[src/rtl/shift_add_multiplier.sv]
// Purpose: 8x8 unsigned shift-add multiplier. Each step adds through an external 8-bit adder.
// Latency: Done is high in the 9th cycle after the accepting edge, or the 1st cycle with MULT_ZERO_SKIP_EN and a zero operand.
// Backpressure: Ready is high only in IDLE, and Start is ignored outside IDLE. Done is a one-cycle pulse with no stall.
// Build option: define MULT_ZERO_SKIP_EN so that a zero operand skips BUSY and goes straight to DONE.

module shift_add_multiplier (
    input  logic        clk,
    input  logic        reset,
    input  logic        Start,
    input  logic [7:0]  A,
    input  logic [7:0]  B,
    output logic        Ready,
    output logic        Busy,
    output logic        Done,
    output logic [15:0] Product,
    output logic [7:0]  AddA,
    output logic [7:0]  AddB,
    input  logic [7:0]  AddSum,
    input  logic        AddCout
);

    typedef enum logic [1:0] {
        IDLE = 2'b00,
        BUSY = 2'b01,
        DONE = 2'b10
    } state_t;

    state_t      state;
    state_t      state_nxt;

    logic [7:0]  m;          // multiplicand
    logic [7:0]  q;          // multiplier, shifted out as the low product shifts in
    logic [7:0]  acc;        // high half of the partial product
    logic        c;          // carry above acc; always cleared after each step
    logic [2:0]  cnt;        // step counter, 0..7
    logic [15:0] product;

    logic [7:0]  acc_shift;
    logic [7:0]  q_shift;
    logic        accept;
    logic        last_step;

`ifdef MULT_ZERO_SKIP_EN
    logic        zero_op;
    assign zero_op = (A == 8'd0) || (B == 8'd0);
`endif

    assign accept    = (state == IDLE) && Start;
    assign last_step = (state == BUSY) && (cnt == 3'd7);

    // The adder always sees the high partial product and the multiplicand.
    assign AddA    = acc;
    assign AddB    = m;
    assign Product = product;

    // The handshake outputs depend on the state alone, so exactly one of them is high.
    assign Ready = (state == IDLE);
    assign Busy  = (state == BUSY);
    assign Done  = (state == DONE);

    // One step: add M to the partial product if Q[0] is set, then shift {carry, acc, q} right by one.
    always_comb begin
        acc_shift = {c, acc[7:1]};
        q_shift   = {acc[0], q[7:1]};
        if (q[0]) begin
            acc_shift = {AddCout, AddSum[7:1]};
            q_shift   = {AddSum[0], q[7:1]};
        end
    end

    // State register.
    always_ff @(posedge clk or posedge reset) begin
        if (reset) begin
            state <= IDLE;
        end else begin
            state <= state_nxt;
        end
    end

    // Next state: IDLE waits for Start, BUSY runs 8 steps, and DONE lasts one cycle.
    always_comb begin
        state_nxt = state;
        case (state)
            IDLE: begin
                if (Start) begin
`ifdef MULT_ZERO_SKIP_EN
                    state_nxt = zero_op ? DONE : BUSY;
`else
                    state_nxt = BUSY;
`endif
                end
            end
            BUSY: begin
                if (cnt == 3'd7) begin
                    state_nxt = DONE;
                end
            end
            DONE: begin
                state_nxt = IDLE;
            end
            default: begin
                state_nxt = IDLE;
            end
        endcase
    end

    // Datapath: load the operands on accept, step once per BUSY cycle, and latch Product on the last step.
    always_ff @(posedge clk or posedge reset) begin
        if (reset) begin
            m       <= 8'd0;
            q       <= 8'd0;
            acc     <= 8'd0;
            c       <= 1'b0;
            cnt     <= 3'd0;
            product <= 16'd0;
        end else begin
            if (accept) begin
                m   <= A;
                q   <= B;
                acc <= 8'd0;
                c   <= 1'b0;
                cnt <= 3'd0;
`ifdef MULT_ZERO_SKIP_EN
                if (zero_op) begin
                    product <= 16'd0;
                end
`endif
            end else if (state == BUSY) begin
                acc <= acc_shift;
                q   <= q_shift;
                c   <= 1'b0;
                cnt <= cnt + 3'd1;
                if (last_step) begin
                    product <= {acc_shift, q_shift};
                end
            end
        end
    end

endmodule

[config.mk]
export PLATFORM = ihp-sg13g2
export DESIGN_NAME = shift_add_multiplier
export DESIGN_NICKNAME = d
export VERILOG_FILES = /design/src/rtl/shift_add_multiplier.sv
export SDC_FILE = /design/constraint.sdc
export NUM_CORES = 1
export LEC_CHECK = 0
export ABC_AREA = 1
export BUFFER_PORTS_ARGS = -buffer_cell sg13g2_buf_1
export CAP_MARGIN = 10
export CORE_ASPECT_RATIO = 0.9
export CORE_MARGIN = 20
export CORE_UTILIZATION = 25
export DETAILED_ROUTE_END_ITERATION = 6
export GPL_ROUTABILITY_DRIVEN = 0
export PLACE_DENSITY = 0.47
export SYNTH_ARGS = -nofsm -noshare
export SYNTH_HDL_FRONTEND = slang
export SYNTH_SLANG_ARGS = --single-unit
[constraint.sdc]
create_clock -name clk -period 1.4 [get_ports clk]
set_input_delay 0.07 -clock clk [delete_from_list [all_inputs] [get_ports clk]]
set_output_delay 0.07 -clock clk [all_outputs]
set_load 0.01 [all_outputs]
[ihp-sg13g2_excerpts/config.mk]
# From ihp-sg13g2/config.mk (excerpt)
# The design's config.mk overrides what is set with ?=.
export DONT_USE_CELLS += \
sg13g2_lgcp_1 \
sg13g2_sighold \
sg13g2_slgcp_1 \
sg13g2_dfrbp_2
export MIN_ROUTING_LAYER    ?= Metal2
export MAX_ROUTING_LAYER    ?= Metal5
[ihp-sg13g2_excerpts/tech.lef]
# From ihp-sg13g2/lef/sg13g2_tech.lef (excerpt)
LAYER Metal1
  TYPE ROUTING ;
  DIRECTION HORIZONTAL ;
  PITCH 0.42 ;
  WIDTH 0.16 ;
END Metal1
LAYER Metal2
  TYPE ROUTING ;
  DIRECTION VERTICAL ;
  PITCH 0.48 ;
  WIDTH 0.20 ;
END Metal2
LAYER Metal3
  TYPE ROUTING ;
  DIRECTION HORIZONTAL ;
  PITCH 0.42 ;
  WIDTH 0.20 ;
END Metal3
LAYER Metal4
  TYPE ROUTING ;
  DIRECTION VERTICAL ;
  PITCH 0.48 ;
  WIDTH 0.20 ;
END Metal4
LAYER Metal5
  TYPE ROUTING ;
  DIRECTION HORIZONTAL ;
  PITCH 0.42 ;
  WIDTH 0.20 ;
END Metal5
# From ihp-sg13g2/lef/sg13g2_stdcell.lef (excerpt)
SITE CoreSite
  CLASS CORE ;
  SIZE 0.48 BY 3.78 ;
END CoreSite
[ihp-sg13g2_excerpts/setRC.tcl]
# From ihp-sg13g2/setRC.tcl (excerpt)
# Resistance in kohm and capacitance in pF, per um of wire. Final timing uses extracted values instead.
set_layer_rc -layer Metal2 -resistance 2.53519E-03 -capacitance 1.69121E-04
set_layer_rc -layer Metal3 -resistance 1.54329E-03 -capacitance 1.82832E-04
set_layer_rc -layer Metal4 -resistance 6.31424E-04 -capacitance 1.66454E-04
set_layer_rc -layer Metal5 -resistance 6.84051E-04 -capacitance 8.57431E-05
set_wire_rc -signal -resistance 2.07259E-03 -capacitance 1.73072E-04
set_wire_rc -clock -resistance 2.48603E-03 -capacitance 1.44812E-04
[ihp-sg13g2_excerpts/cells.lib]
/* An excerpt, not the whole library; the values are those that the flow read. Cells: for some kinds
   of gate, the type with the most total area after synthesis of the first run. Some cells of the
   worst setup path after layout of the first run are included. Delay tables are given for some arcs
   of that path, cut to the rows and columns near its slews and loads. Other cells, attributes and
   tables are omitted. */
/* ihp-sg13g2/lib/sg13g2_stdcell_typ_1p20V_25C.lib */
library (sg13g2_stdcell_typ_1p20V_25C) {
  delay_model : table_lookup;
  capacitive_load_unit (1,pf);
  leakage_power_unit : "1pW";
  time_unit : "1ns";
  voltage_unit : "1V";
  nom_temperature : 25;
  nom_voltage : 1.2;
  operating_conditions (sg13g2_stdcell_typ_1p20V_25C) {
    process : 1;
    temperature : 25;
    voltage : 1.2;
  }
  lu_table_template (TIMING_DELAY_7x7ds1) {
    variable_1 : input_net_transition;
    variable_2 : total_output_net_capacitance;
  }
  cell (sg13g2_buf_1) {
    area : 7.2576;
    pin (X) {
      direction : "output";
      function : "A";
      max_capacitance : 0.3;
      timing () {
        related_pin : "A";
        timing_sense : positive_unate;
        timing_type : combinational;
        cell_rise (TIMING_DELAY_7x7ds1) {
          index_1 ("0.0186, 0.0966, 0.174");
          index_2 ("0.001, 0.0234, 0.039, 0.0648");
          values ( \
            "0.0497009, 0.115315, 0.158891, 0.230819", \
            "0.0829743, 0.149228, 0.192875, 0.26469", \
            "0.103788, 0.170779, 0.214343, 0.286279" \
          );
        }
      }
    }
    pin (A) {
      direction : "input";
      capacitance : 0.00226339;
      rise_capacitance : 0.00229273;
      fall_capacitance : 0.00223405;
    }
  }
  cell (sg13g2_buf_8) {
    area : 23.5872;
    cell_leakage_power : 692.69;
    pin (X) {
      direction : "output";
      function : "A";
      max_capacitance : 2.4;
    }
    pin (A) {
      direction : "input";
      capacitance : 0.00856578;
      rise_capacitance : 0.00870885;
      fall_capacitance : 0.00842272;
    }
  }
  cell (sg13g2_dfrbpq_1) {
    area : 48.9888;
    cell_leakage_power : 510.516;
    pin (Q) {
      direction : "output";
      function : "IQ";
      max_capacitance : 0.3;
      timing () {
        related_pin : "CLK";
        timing_sense : non_unate;
        timing_type : rising_edge;
        cell_fall (TIMING_DELAY_7x7ds1) {
          index_1 ("0.0186, 0.0966, 0.174");
          index_2 ("0.001, 0.0234");
          values ( \
            "0.154285, 0.209118", \
            "0.191894, 0.246853", \
            "0.217177, 0.272107" \
          );
        }
      }
    }
    pin (CLK) {
      direction : "input";
      capacitance : 0.00276968;
      rise_capacitance : 0.00296935;
      fall_capacitance : 0.00253673;
    }
    pin (D) {
      direction : "input";
      capacitance : 0.00141962;
      rise_capacitance : 0.00140953;
      fall_capacitance : 0.00142972;
    }
    pin (RESET_B) {
      direction : "input";
      capacitance : 0.00508666;
      rise_capacitance : 0.00509659;
      fall_capacitance : 0.00507838;
    }
    ff (IQ,IQN) {
      clear : "RESET_B'";
      clocked_on : "CLK";
      next_state : "D";
    }
  }
  cell (sg13g2_inv_1) {
    area : 5.4432;
    cell_leakage_power : 63.0032;
    pin (Y) {
      direction : "output";
      function : "!(A)";
      max_capacitance : 0.3;
    }
    pin (A) {
      direction : "input";
      capacitance : 0.00286745;
      rise_capacitance : 0.0029192;
      fall_capacitance : 0.00281571;
    }
  }
  cell (sg13g2_inv_2) {
    area : 7.2576;
    pin (Y) {
      direction : "output";
      function : "!(A)";
      max_capacitance : 0.6;
      timing () {
        related_pin : "A";
        timing_sense : negative_unate;
        timing_type : combinational;
        cell_rise (TIMING_DELAY_7x7ds1) {
          index_1 ("0.0186, 0.0966, 0.174");
          index_2 ("0.001, 0.0468");
          values ( \
            "0.0178818, 0.0843021", \
            "0.0336635, 0.126716", \
            "0.0413265, 0.160105" \
          );
        }
      }
    }
    pin (A) {
      direction : "input";
      capacitance : 0.00567488;
      rise_capacitance : 0.0057764;
      fall_capacitance : 0.00557335;
    }
  }
  cell (sg13g2_nand2_1) {
    area : 7.2576;
    cell_leakage_power : 81.2456;
    pin (Y) {
      direction : "output";
      function : "!(A*B)";
      max_capacitance : 0.3;
    }
    pin (A) {
      direction : "input";
      capacitance : 0.00288593;
      rise_capacitance : 0.00292764;
      fall_capacitance : 0.00284422;
    }
    pin (B) {
      direction : "input";
      capacitance : 0.00297812;
      rise_capacitance : 0.00309603;
      fall_capacitance : 0.0028602;
    }
  }
  cell (sg13g2_nand2_2) {
    area : 10.8864;
    pin (Y) {
      direction : "output";
      function : "!(A*B)";
      max_capacitance : 0.6;
      timing () {
        related_pin : "A";
        timing_sense : negative_unate;
        timing_type : combinational;
        cell_fall (TIMING_DELAY_7x7ds1) {
          index_1 ("0.0186, 0.0966");
          index_2 ("0.001, 0.0468");
          values ( \
            "0.027759, 0.128487", \
            "0.0486642, 0.169885" \
          );
        }
      }
    }
    pin (A) {
      direction : "input";
      capacitance : 0.00559162;
      rise_capacitance : 0.00568422;
      fall_capacitance : 0.00549903;
    }
    pin (B) {
      direction : "input";
      capacitance : 0.00571313;
      rise_capacitance : 0.00595231;
      fall_capacitance : 0.00547395;
    }
  }
  cell (sg13g2_o21ai_1) {
    area : 9.072;
    cell_leakage_power : 126.64;
    pin (Y) {
      direction : "output";
      function : "!((A1+A2)*B1)";
      max_capacitance : 0.3;
    }
    pin (A1) {
      direction : "input";
      capacitance : 0.00337155;
      rise_capacitance : 0.00346418;
      fall_capacitance : 0.00327892;
    }
    pin (A2) {
      direction : "input";
      capacitance : 0.0033406;
      rise_capacitance : 0.00352754;
      fall_capacitance : 0.00315366;
    }
    pin (B1) {
      direction : "input";
      capacitance : 0.00320963;
      rise_capacitance : 0.00329962;
      fall_capacitance : 0.00311964;
    }
  }
}
**The excerpt's cells in the synthesized netlist of the first run**

Cells by type:

| library cell | number | total area (µm²) |
|---|---|---|
| dfrbpq_1 | 45 | 2,204.5 |
| nand2_1 | 101 | 733.0 |
| o21ai_1 | 26 | 235.9 |
| inv_1 | 21 | 114.3 |
| buf_8 | 2 | 47.2 |
| nand2_2 | 3 | 32.7 |
| inv_2 | 2 | 14.5 |
| buf_1 | 1 | 7.3 |
| other types (10) | 26 | 234.1 |
| total | 227 | 3,623.4 |

**Cell delays on the worst setup path of the routed design of the first run**

With extracted wires. A load is pins plus wire; the timer also models wire resistance, so a delay can differ from the table's value at that load.

- Path kind: flip-flop to output port
- Clock arrival at the launching flip-flop: 0.2247 ns

Arc by arc:

| library cell | timing arc | transitions | input wire delay (ns) | slew at the input (ns) | output load (pF) | arc delay (ns) |
|---|---|---|---|---|---|---|
| dfrbpq_1 | CLK -> Q | rise -> fall | 0.0000 | 0.0460 | 0.0164 | 0.2049 |
| inv_2 | A -> Y | fall -> rise | 0.0003 | 0.0582 | 0.0138 | 0.0481 |
| nand2_2 | A -> Y | rise -> fall | 0.0001 | 0.0407 | 0.0202 | 0.0782 |
| inv_2 | A -> Y | fall -> rise | 0.0002 | 0.0755 | 0.0309 | 0.0852 |
| buf_1 | A -> X | rise -> rise | 0.0001 | 0.0782 | 0.0266 | 0.1500 |
| buf_1 | A -> X | rise -> rise | 0.0004 | 0.1146 | 0.0132 | 0.1239 |

- Arrival time: 0.9163 ns
- Required time: 1.3300 ns
- Path slack: 0.4137 ns

==> impl_metrics.yaml, run 1 <==
status:
  status: "completed"
clocking:
  htreeDepth: 3
  cts_buffer_depth: 2
  numCtsBuffers: 9
  root_buffer: "buf_4"
  cts_setup_buffers: 0
  cts.sinks: 45
  path_clk_slew_ns: 0.05
  cts_tree: "built"
  clock_latency_ns: 0.23
sta:
  worst_slack_ns: 0.414
  drv_fanout: 0
  fin_setup_tns_ns: 0
  fin_crit_ns: 0.986
  setup_viol: 0
  max_slew_margin_pct: 89.7
  rsz0062_at_grt: "no"
  period_share_pct: 70.4
  tightest_slew_ns: 0.258
  skew_ns: 0.00657
  fmax_mhz: 1010
  maxSlewViolCount: 0
  hold_violations: 0
worst_setup_path:
  crit_start: "state[1]"
  cp-start-kind: "flip-flop"
  r2r_cells: 3
  crit_path_max_fanout: 7
  rr_endpoint: "AddA[6]"
  reg2reg_from: "state[0]"
  crit_arrival_ns: 0.92
  crit_path_end: "Busy"
  crit_type: "reg -> out"
  cp-end-kind: "primary output"
  required_ns: 1.33
  reg2reg_setup_slack_ns: 0.43
synth:
  seq_area_frac_synth_pct: 60.8
  avgSynthCellArea_sq_um: 16.0
  yosysMostFrequentCell: "nand2_1"
  yosys.area.top_type_share_pct: 60.8
  netlist_instances: 227
  synth_commonest_cells: "101 x nand2_1, 45 x dfrbpq_1, 26 x o21ai_1, 21 x inv_1, 9 x nand3_1"
  synth-seq-cells: 45
  synth_top_area_cell: "dfrbpq_1"
  ys_top_cells_by_area: "dfrbpq_1 61%, nand2_1 20%, o21ai_1 6.5%"
  yosys_warnings: 1
  synth_area_sq_um: 3620
  synthFlopType: "dfrbpq_1"
  syn_nets: 255
  ys_types: 18
final_layout:
  final_util_pct: 31.7
  multi_input_area_sq_um: 1190
  finalInstanceArea_sq_um: 4400
  final-seq-area_sq_um: 2200
  drive_above_1_share_pct: 4.95
  fin_nets: 350
  diodes: 0
  fill_cells: 958
  area_growth_pct: 21.5
  fin_cells: 323
die:
  die_x_um: 167
  initial_core_util_pct: 26.1
  taps: 0
  core.rowCount: 29
  dieArea_sq_um: 25700
  pin_count: 63
  die_h_um: 154
  fp.coreArea_sq_um: 13900
routing:
  drt_iter0_drc: 46
  drt_drc_violations_left: 0
  vias: 1642
  first_pass_iters: 3
  post_drt_wl_per_cell_um: 22.8
  wl_um: 7360
  antenna_left: 0
  viasPerCell: 5.08
min_path:
  min_path_type: "in -> reg"
  whs_path_depth: 3
grt:
  grt_pass1_wl_um: 11500
  grt_overflow_total: 0
  grt_pass1_vias: 1793
  grt_max_degree: 9
  antenna_found_initial: 0
  grt_use_total_pct: 4.03
placement:
  dp_cells: 304
  placed_cell_area_sq_um: 4140
  hpwl_um: 5930
  io_buffers: 62
  dp_slack_ns: 0.431
power_and_ir_drop:
  p_leak_nw: 603
  powerDensity_nw_per_um2: 1000
  vdd_drop_max_mv: 17.4
job:
  maxCapViolations: 0
## worst min path at each step
stage / start / endpoint / slack (ns)
5_1_grt: A[2] / AddB[2] / 0.007
4_1_cts: A[6] / AddB[6] / 0.0007
6_report: A[2] / AddB[2] / 0.02
3_3_place_gp: A[1] / AddB[1] / 0.24
2_1_floorplan: A[1] / AddB[1] / 0.18
3_5_place_dp: A[4] / AddB[4] / 0.24
## cells in the final DEF, fill, tap and decap left out, types with 3 or more instances in the layout
cell / count
nor2_1: 5
nand2_1: 101
buf_4: 9
nand2_2: 3
nand3_1: 9
buf_1: 84
dfrbpq_1: 45
o21ai_1: 26
dlygate4sd3_1: 7
inv_1: 24
## stage by stage
step / hold slack, ns / total power (W)
after CTS: 0.000650 / 0.00449
final: 0.0241 / 0.00442
after floorplan: 0.181 / 0.00347
after global placement: 0.240 / 0.00395
after global routing: 0.00676 / 0.00473
after detailed placement: 0.244 / 0.00395
## cell type report
| type | instances | share of cell area (%) |
|---|---|---|
| multi-input cells | 151 | 27.0 |
| clock buffers | 9 | 2.97 |
| clock inverters | 3 | 0.371 |
| inverters | 24 | 3.17 |
| repair buffers | 91 | 16.4 |
| flip-flops and latches | 45 | 50.1 |
## logic make-up (layout without fill, tap and decap cells)
family / count (synthesis) / in the layout / share of synthesized area (%)
flip-flops: 45 / 45 / 60.8
buffers and inverters: 31 / 127 / 6.36
AO/OA/AOI/OAI: 27 / 27 / 6.76
AND/OR/NAND/NOR: 124 / 124 / 26.0
## layer usage
layer	track usage (%)	wire [um]	share of wire [%]
Metal2	9.58	3890	53
Metal3	6.85	3470	47
Metal4	0	2	0.027
Metal5	0	0	0
## where the power goes
part | switching, W | internal [W]
logic | 0.000694 | 0.000447
registers | 0.000218 | 0.00254
clock network | 0.000282 | 0.000243
total | 0.00119 | 0.00323
## critical path: stages, from the launching register on
cell      delay [ns]
dfrbpq_1        0.20
inv_2           0.05
nand2_2         0.08
inv_2           0.09
buf_1           0.15
buf_1           0.12
## what timing repair did
action,CTS,global route
hold buffers,6,1
hold endpoints to repair,6,1
resized for setup,0,0
## registers in the layout (all words and copies together) (netlist names)
| register | count |
|---|---|
| Product | 16 |
| AddA | 8 |
| AddB | 8 |
| q | 8 |
| cnt | 3 |
| state | 2 |
Note: power is estimated with default switching activity, not from simulation.
==> inputs of run 2 (changes only) <==
Settings changed: PLACE_DENSITY 0.47 to 0.49.
Clock period 1.4 ns to 0.8 ns, I/O delays scaled along.
==> run 2 against run 1 <==
Clock skew is 0.0014 ns lower. Critical path depth is 2 higher. Largest power group unchanged. Total power is 100% higher. Register-to-register slack worse by 0.43 ns.
==> impl_metrics.yaml, run 2 (same netlist as run 1, synthesis figures left out) <==
routing:
  first_pass_iters: 4
  drt_drc_violations_left: 0
  vias: 1746
  post_drt_wl_per_cell_um: 22.7
  drt_iter0_drc: 41
  wl_um: 8030
  viasPerCell: 4.95
  antenna_left: 0
clocking:
  root_buffer: "buf_4"
  numCtsBuffers: 9
  cts_buffer_depth: 2
  cts.sinks: 45
  clock_latency_ns: 0.23
  path_clk_slew_ns: 0.05
  htreeDepth: 3
  cts_tree: "built"
worst_setup_path:
  required_ns: 0.91
  crit_arrival_ns: 0.91
  cp-start-kind: "flip-flop"
  cp-end-kind: "flip-flop"
  crit_type: "reg -> reg"
  reg2reg_from: "cnt[2]"
  crit_path_max_fanout: 8
  crit_start: "cnt[2]"
  reg2reg_setup_slack_ns: 0.003
grt:
  grt_pass1_vias: 1904
  grt_pass1_wl_um: 12300
  grt_overflow_total: 0
  grt_use_total_pct: 4.34
  antenna_found_initial: 0
  grt_max_degree: 9
sta:
  fmax_mhz: 1250
  maxSlewViolCount: 0
  whs_ns: 0.0223
  skew_ns: 0.00518
  max_slew_margin_pct: 90.5
  hold_violations: 0
  fin_setup_tns_ns: 0
  drv_fanout: 0
  fin_crit_ns: 0.797
  rsz0062_at_grt: "yes"
  period_share_pct: 99.6
  tightest_slew_ns: 0.238
  setup_viol: 0
final_layout:
  fill_cells: 896
  final_common_cell: "buf_1"
  finalInstanceArea_sq_um: 5230
  largest_reg_flops: 16
  fin_nets: 376
  diodes: 0
  layout_common_cells: "81 x buf_1, 66 x nand2_1, 40 x dfrbpq_1"
  drive_above_1_share_pct: 23.8
  fin_cells: 353
  area_growth_pct: 44.4
die:
  pin_count: 63
  taps: 0
  initial_core_util_pct: 26.1
  die_x_um: 167
  core.rowCount: 29
  die_h_um: 154
  dieArea_sq_um: 25700
  fp.coreArea_sq_um: 13900
status:
  status: "completed"
power_and_ir_drop:
  vdd_drop_max_mv: 26.5
  power_w: 0.00897
  p_leak_nw: 575
  powerDensity_nw_per_um2: 1710
placement:
  dp_cells: 315
  io_buffers: 62
  hpwl_um: 6170
  placed_cell_area_sq_um: 4330
min_path:
  min-delay-start: "B[3]"
  min_path_type: "in -> reg"
job:
  maxCapViolations: 0
[run 2: final timing paths]
kind / depth (start not counted) / to
max in group asynchronous: 3 / Product[12]
setup / recovery: 7 / Product[14]
hold reg to reg: 2 / Product[2]
hold / removal: 3 / q[3]
min in group asynchronous: 2 / AddA[4]
setup reg to reg: 7 / Product[14]
[run 2: metrics by stage]
step                      worst slack, ns  util (%)
after floorplan                   -0.0222         -
after global placement            0.00630      31.2
after detailed placement          -0.0377      31.2
after CTS                         -0.0494      34.8
after global routing              -0.0606      37.7
final                             0.00303      37.7
[run 2: worst max-delay path: stages (launching register included)]
cell,delay [ns]
dfrbpq_1,0.19
nand3_1,0.12
nor2_2,0.09
buf_8,0.10
inv_8,0.03
buf_16,0.08
nand2_2,0.03
nand2_1,0.04
[run 2: power by group]
group	total [W]	switching, W	internal [W]
combinational	0.00311	0.00151	0.00160
sequential	0.00487	0.000407	0.00446
clock	0.000992	0.000511	0.000481
total	0.00897	0.00243	0.00654
[run 2: layer usage]
metal | vias to the layer above | routed length (um) | track usage, %
Metal2 | 741 | 4280 | 10.1
Metal1 | 991 | - | -
Metal3 | 14 | 3720 | 7.53
Metal5 | - | 0 | 0
Metal4 | 0 | 36 | 0
[run 2: layout make-up]
cell class | instances | area, sq um | share of cell area, %
multi-input combinational | 151 | 1320 | 25.2
inverter | 24 | 152 | 2.91
sequential | 45 | 2210 | 42.3
timing repair buffer | 117 | 1370 | 26.2
clock inverter | 3 | 16.3 | 0.312
clock buffer | 13 | 160 | 3.05
[run 2: timing repair]
action | 4_1_cts | 5_1_grt
hold buffers | 14 | 0
endpoints found under the setup margin | 23 | 45
pin swaps | 4 | 6
endpoints found under the hold margin | 14 | 0
setup buffers | 1 | 7
gates resized for setup | 19 | 49
==> inputs of run 3 (changes only) <==
Settings changed: PLACE_DENSITY 0.49 to 0.47.
Clock period 0.8 ns to 1.03 ns, I/O delays scaled along.
==> run 3 against run 2 <==
Register-to-register slack better by 0.09 ns. Final cell count is 7.9% lower. Critical path depth is 1 lower. Sequential cell count stayed put. Core utilization is 5.1 points lower. Sequential share of layout area is 6.4 points higher. Global-route usage is 0.22 points lower. Clock skew is 0.00051 ns lower. First-iteration DRC count is 15% higher. Hold slack worse by 0.0096 ns. Critical path type unchanged. Largest cell class unchanged.
==> impl_metrics.yaml, run 3 (same netlist as run 1, synthesis figures left out) <==
power_and_ir_drop:
  vdd_drop_max_mv: 19.7
  powerDensity_nw_per_um2: 1350
  clockPowerShare_pct: 11.8
  power_frac_seq_pct: 61.5
  swShare_pct: 26.8
  p_int_w: 0.00445
  power_w: 0.00609
  pwr-share-comb_pct: 26.8
  power.switching_w: 0.00163
  p_leak_nw: 601
die:
  core.rowCount: 29
  fp.coreArea_sq_um: 13900
  die_x_um: 167
  dieArea_sq_um: 25700
  die_h_um: 154
  initial_core_util_pct: 26.1
  taps: 0
  pin_count: 63
grt:
  grt_pass1_wl_um: 11400
  grt_overflow_total: 0
  grt_use_total_pct: 4.12
  grt_max_degree: 9
  antenna_found_initial: 0
  grt_pass1_vias: 1728
routing:
  first_pass_iters: 4
  antenna_left: 0
  drt_drc_violations_left: 0
  vias: 1613
  drt_iter0_drc: 47
  post_drt_wl_per_cell_um: 23.2
  viasPerCell: 4.96
  wl_um: 7550
sta:
  maxSlewViolCount: 0
  hold_violations: 0
  skew_ns: 0.00467
  setup_viol: 0
  drv_fanout: 0
  rsz0062_at_grt: "no"
  tightest_slew_ns: 0.231
  fin_crit_ns: 0.939
  fin_setup_tns_ns: 0
  period_share_pct: 91.1
  max_slew_margin_pct: 90.8
  fmax_mhz: 1070
  worst_slack_ns: 0.0915
final_layout:
  drive_above_1_share_pct: 8.92
  diodes: 0
  largest_reg_flops: 16
  final-seq-area_sq_um: 2200
  finalInstanceArea_sq_um: 4520
  multi_input_area_sq_um: 1190
  area_growth_pct: 24.8
  fin_nets: 352
  final_common_cell: "nand2_1"
  fill_cells: 948
  layout_common_cells: "101 x nand2_1, 71 x buf_1, 45 x dfrbpq_1"
clocking:
  numCtsBuffers: 9
  path_clk_slew_ns: 0.05
  cts_tree: "built"
  cts.sinks: 45
  root_buffer: "buf_4"
  cts_buffer_depth: 2
  htreeDepth: 3
  clock_latency_ns: 0.23
min_path:
  holdPathEnd: "q[1]"
  min-delay-start: "B[1]"
  min_path_type: "in -> reg"
  whs_path_depth: 3
worst_setup_path:
  crit_path_max_fanout: 8
  r2r_cells: 6
  reg2reg_from: "cnt[0]"
  crit_type: "reg -> reg"
  reg2reg_setup_slack_ns: 0.09
  cp-end-kind: "flip-flop"
  required_ns: 1.15
  rr_endpoint: "Product[15]"
  crit_arrival_ns: 1.06
  cp-start-kind: "flip-flop"
placement:
  dp_slack_ns: 0.0386
  hpwl_um: 5970
  placed_cell_area_sq_um: 4170
  io_buffers: 62
job:
  maxCapViolations: 0
status:
  status: "completed"
==> run 3: cell count changes in the layout (fill, tap and decap cells not counted), sizes merged <==
cell | previous run | this run
buf | 116 | 91
dlygate4sd3 | 14 | 11
==> run 3: critical path, cell delays in order, from the launching register on <==
cell and delay, ns:
dfrbpq_1 0.22, nand3_1 0.14, nor2_2 0.09, buf_8 0.09
buf_1 0.15, nand2b_1 0.09, nand2_1 0.04
==> run 3: power by group through the flow <==
stage	clock [W]	sequential [W]	combinational (W)
after floorplan	0	0.00382	0.000896
after global placement	0	0.00379	0.00163
after detailed placement	0	0.00379	0.00162
after CTS	0.000751	0.00375	0.00165
after global routing	0.000808	0.00381	0.00187
final	0.000716	0.00374	0.00163
==> run 3: per-layer routing <==
layer / vias up / wire, um / track usage [%]
Metal1: 938 / - / -
Metal2: 669 / 3950 / 9.63
Metal3: 6 / 3580 / 7.13
Metal4: 0 / 14 / 0
Metal5: - / 0 / 0
==> run 3: worst max-delay path by stage <==
stage | start | endpoint | slack, ns
global route | state[0] | Busy | 0.005
detailed placement | cnt[0] | Product[10] | 0.04
global placement | cnt[0] | Product[15] | 0.06
finish | cnt[0] | Product[15] | 0.09
floorplan | cnt[0] | Product[0] | 0.19
CTS | cnt[0] | Product[10] | 0.03
==> run 3: through the flow <==
stage	util, %	hold slack (ns)	std cells
2_1_floorplan	-	0.162	227
3_3_place_gp	30.0	0.224	301
3_5_place_dp	30.0	0.225	301
4_1_cts	32.0	0.0000283	321
5_1_grt	32.6	0.000744	325
6_report	32.6	0.0127	325
==> run 3: final cells by class <==
cell class,instances,area share [%]
Sequential cell,45,48.7
Multi-Input combinational cell,151,26.4
Timing Repair Buffer,93,18.5
Inverter,24,3.13
Clock buffer,9,2.89
Clock inverter,3,0.361
==> run 3: what timing repair did <==
item | in CTS | in global routing
hold buffers | 8 | 3
gates resized for setup | 0 | 2
setup buffers | 0 | 1
endpoints found under the hold margin | 8 | 3
endpoints found under the setup margin | 0 | 11
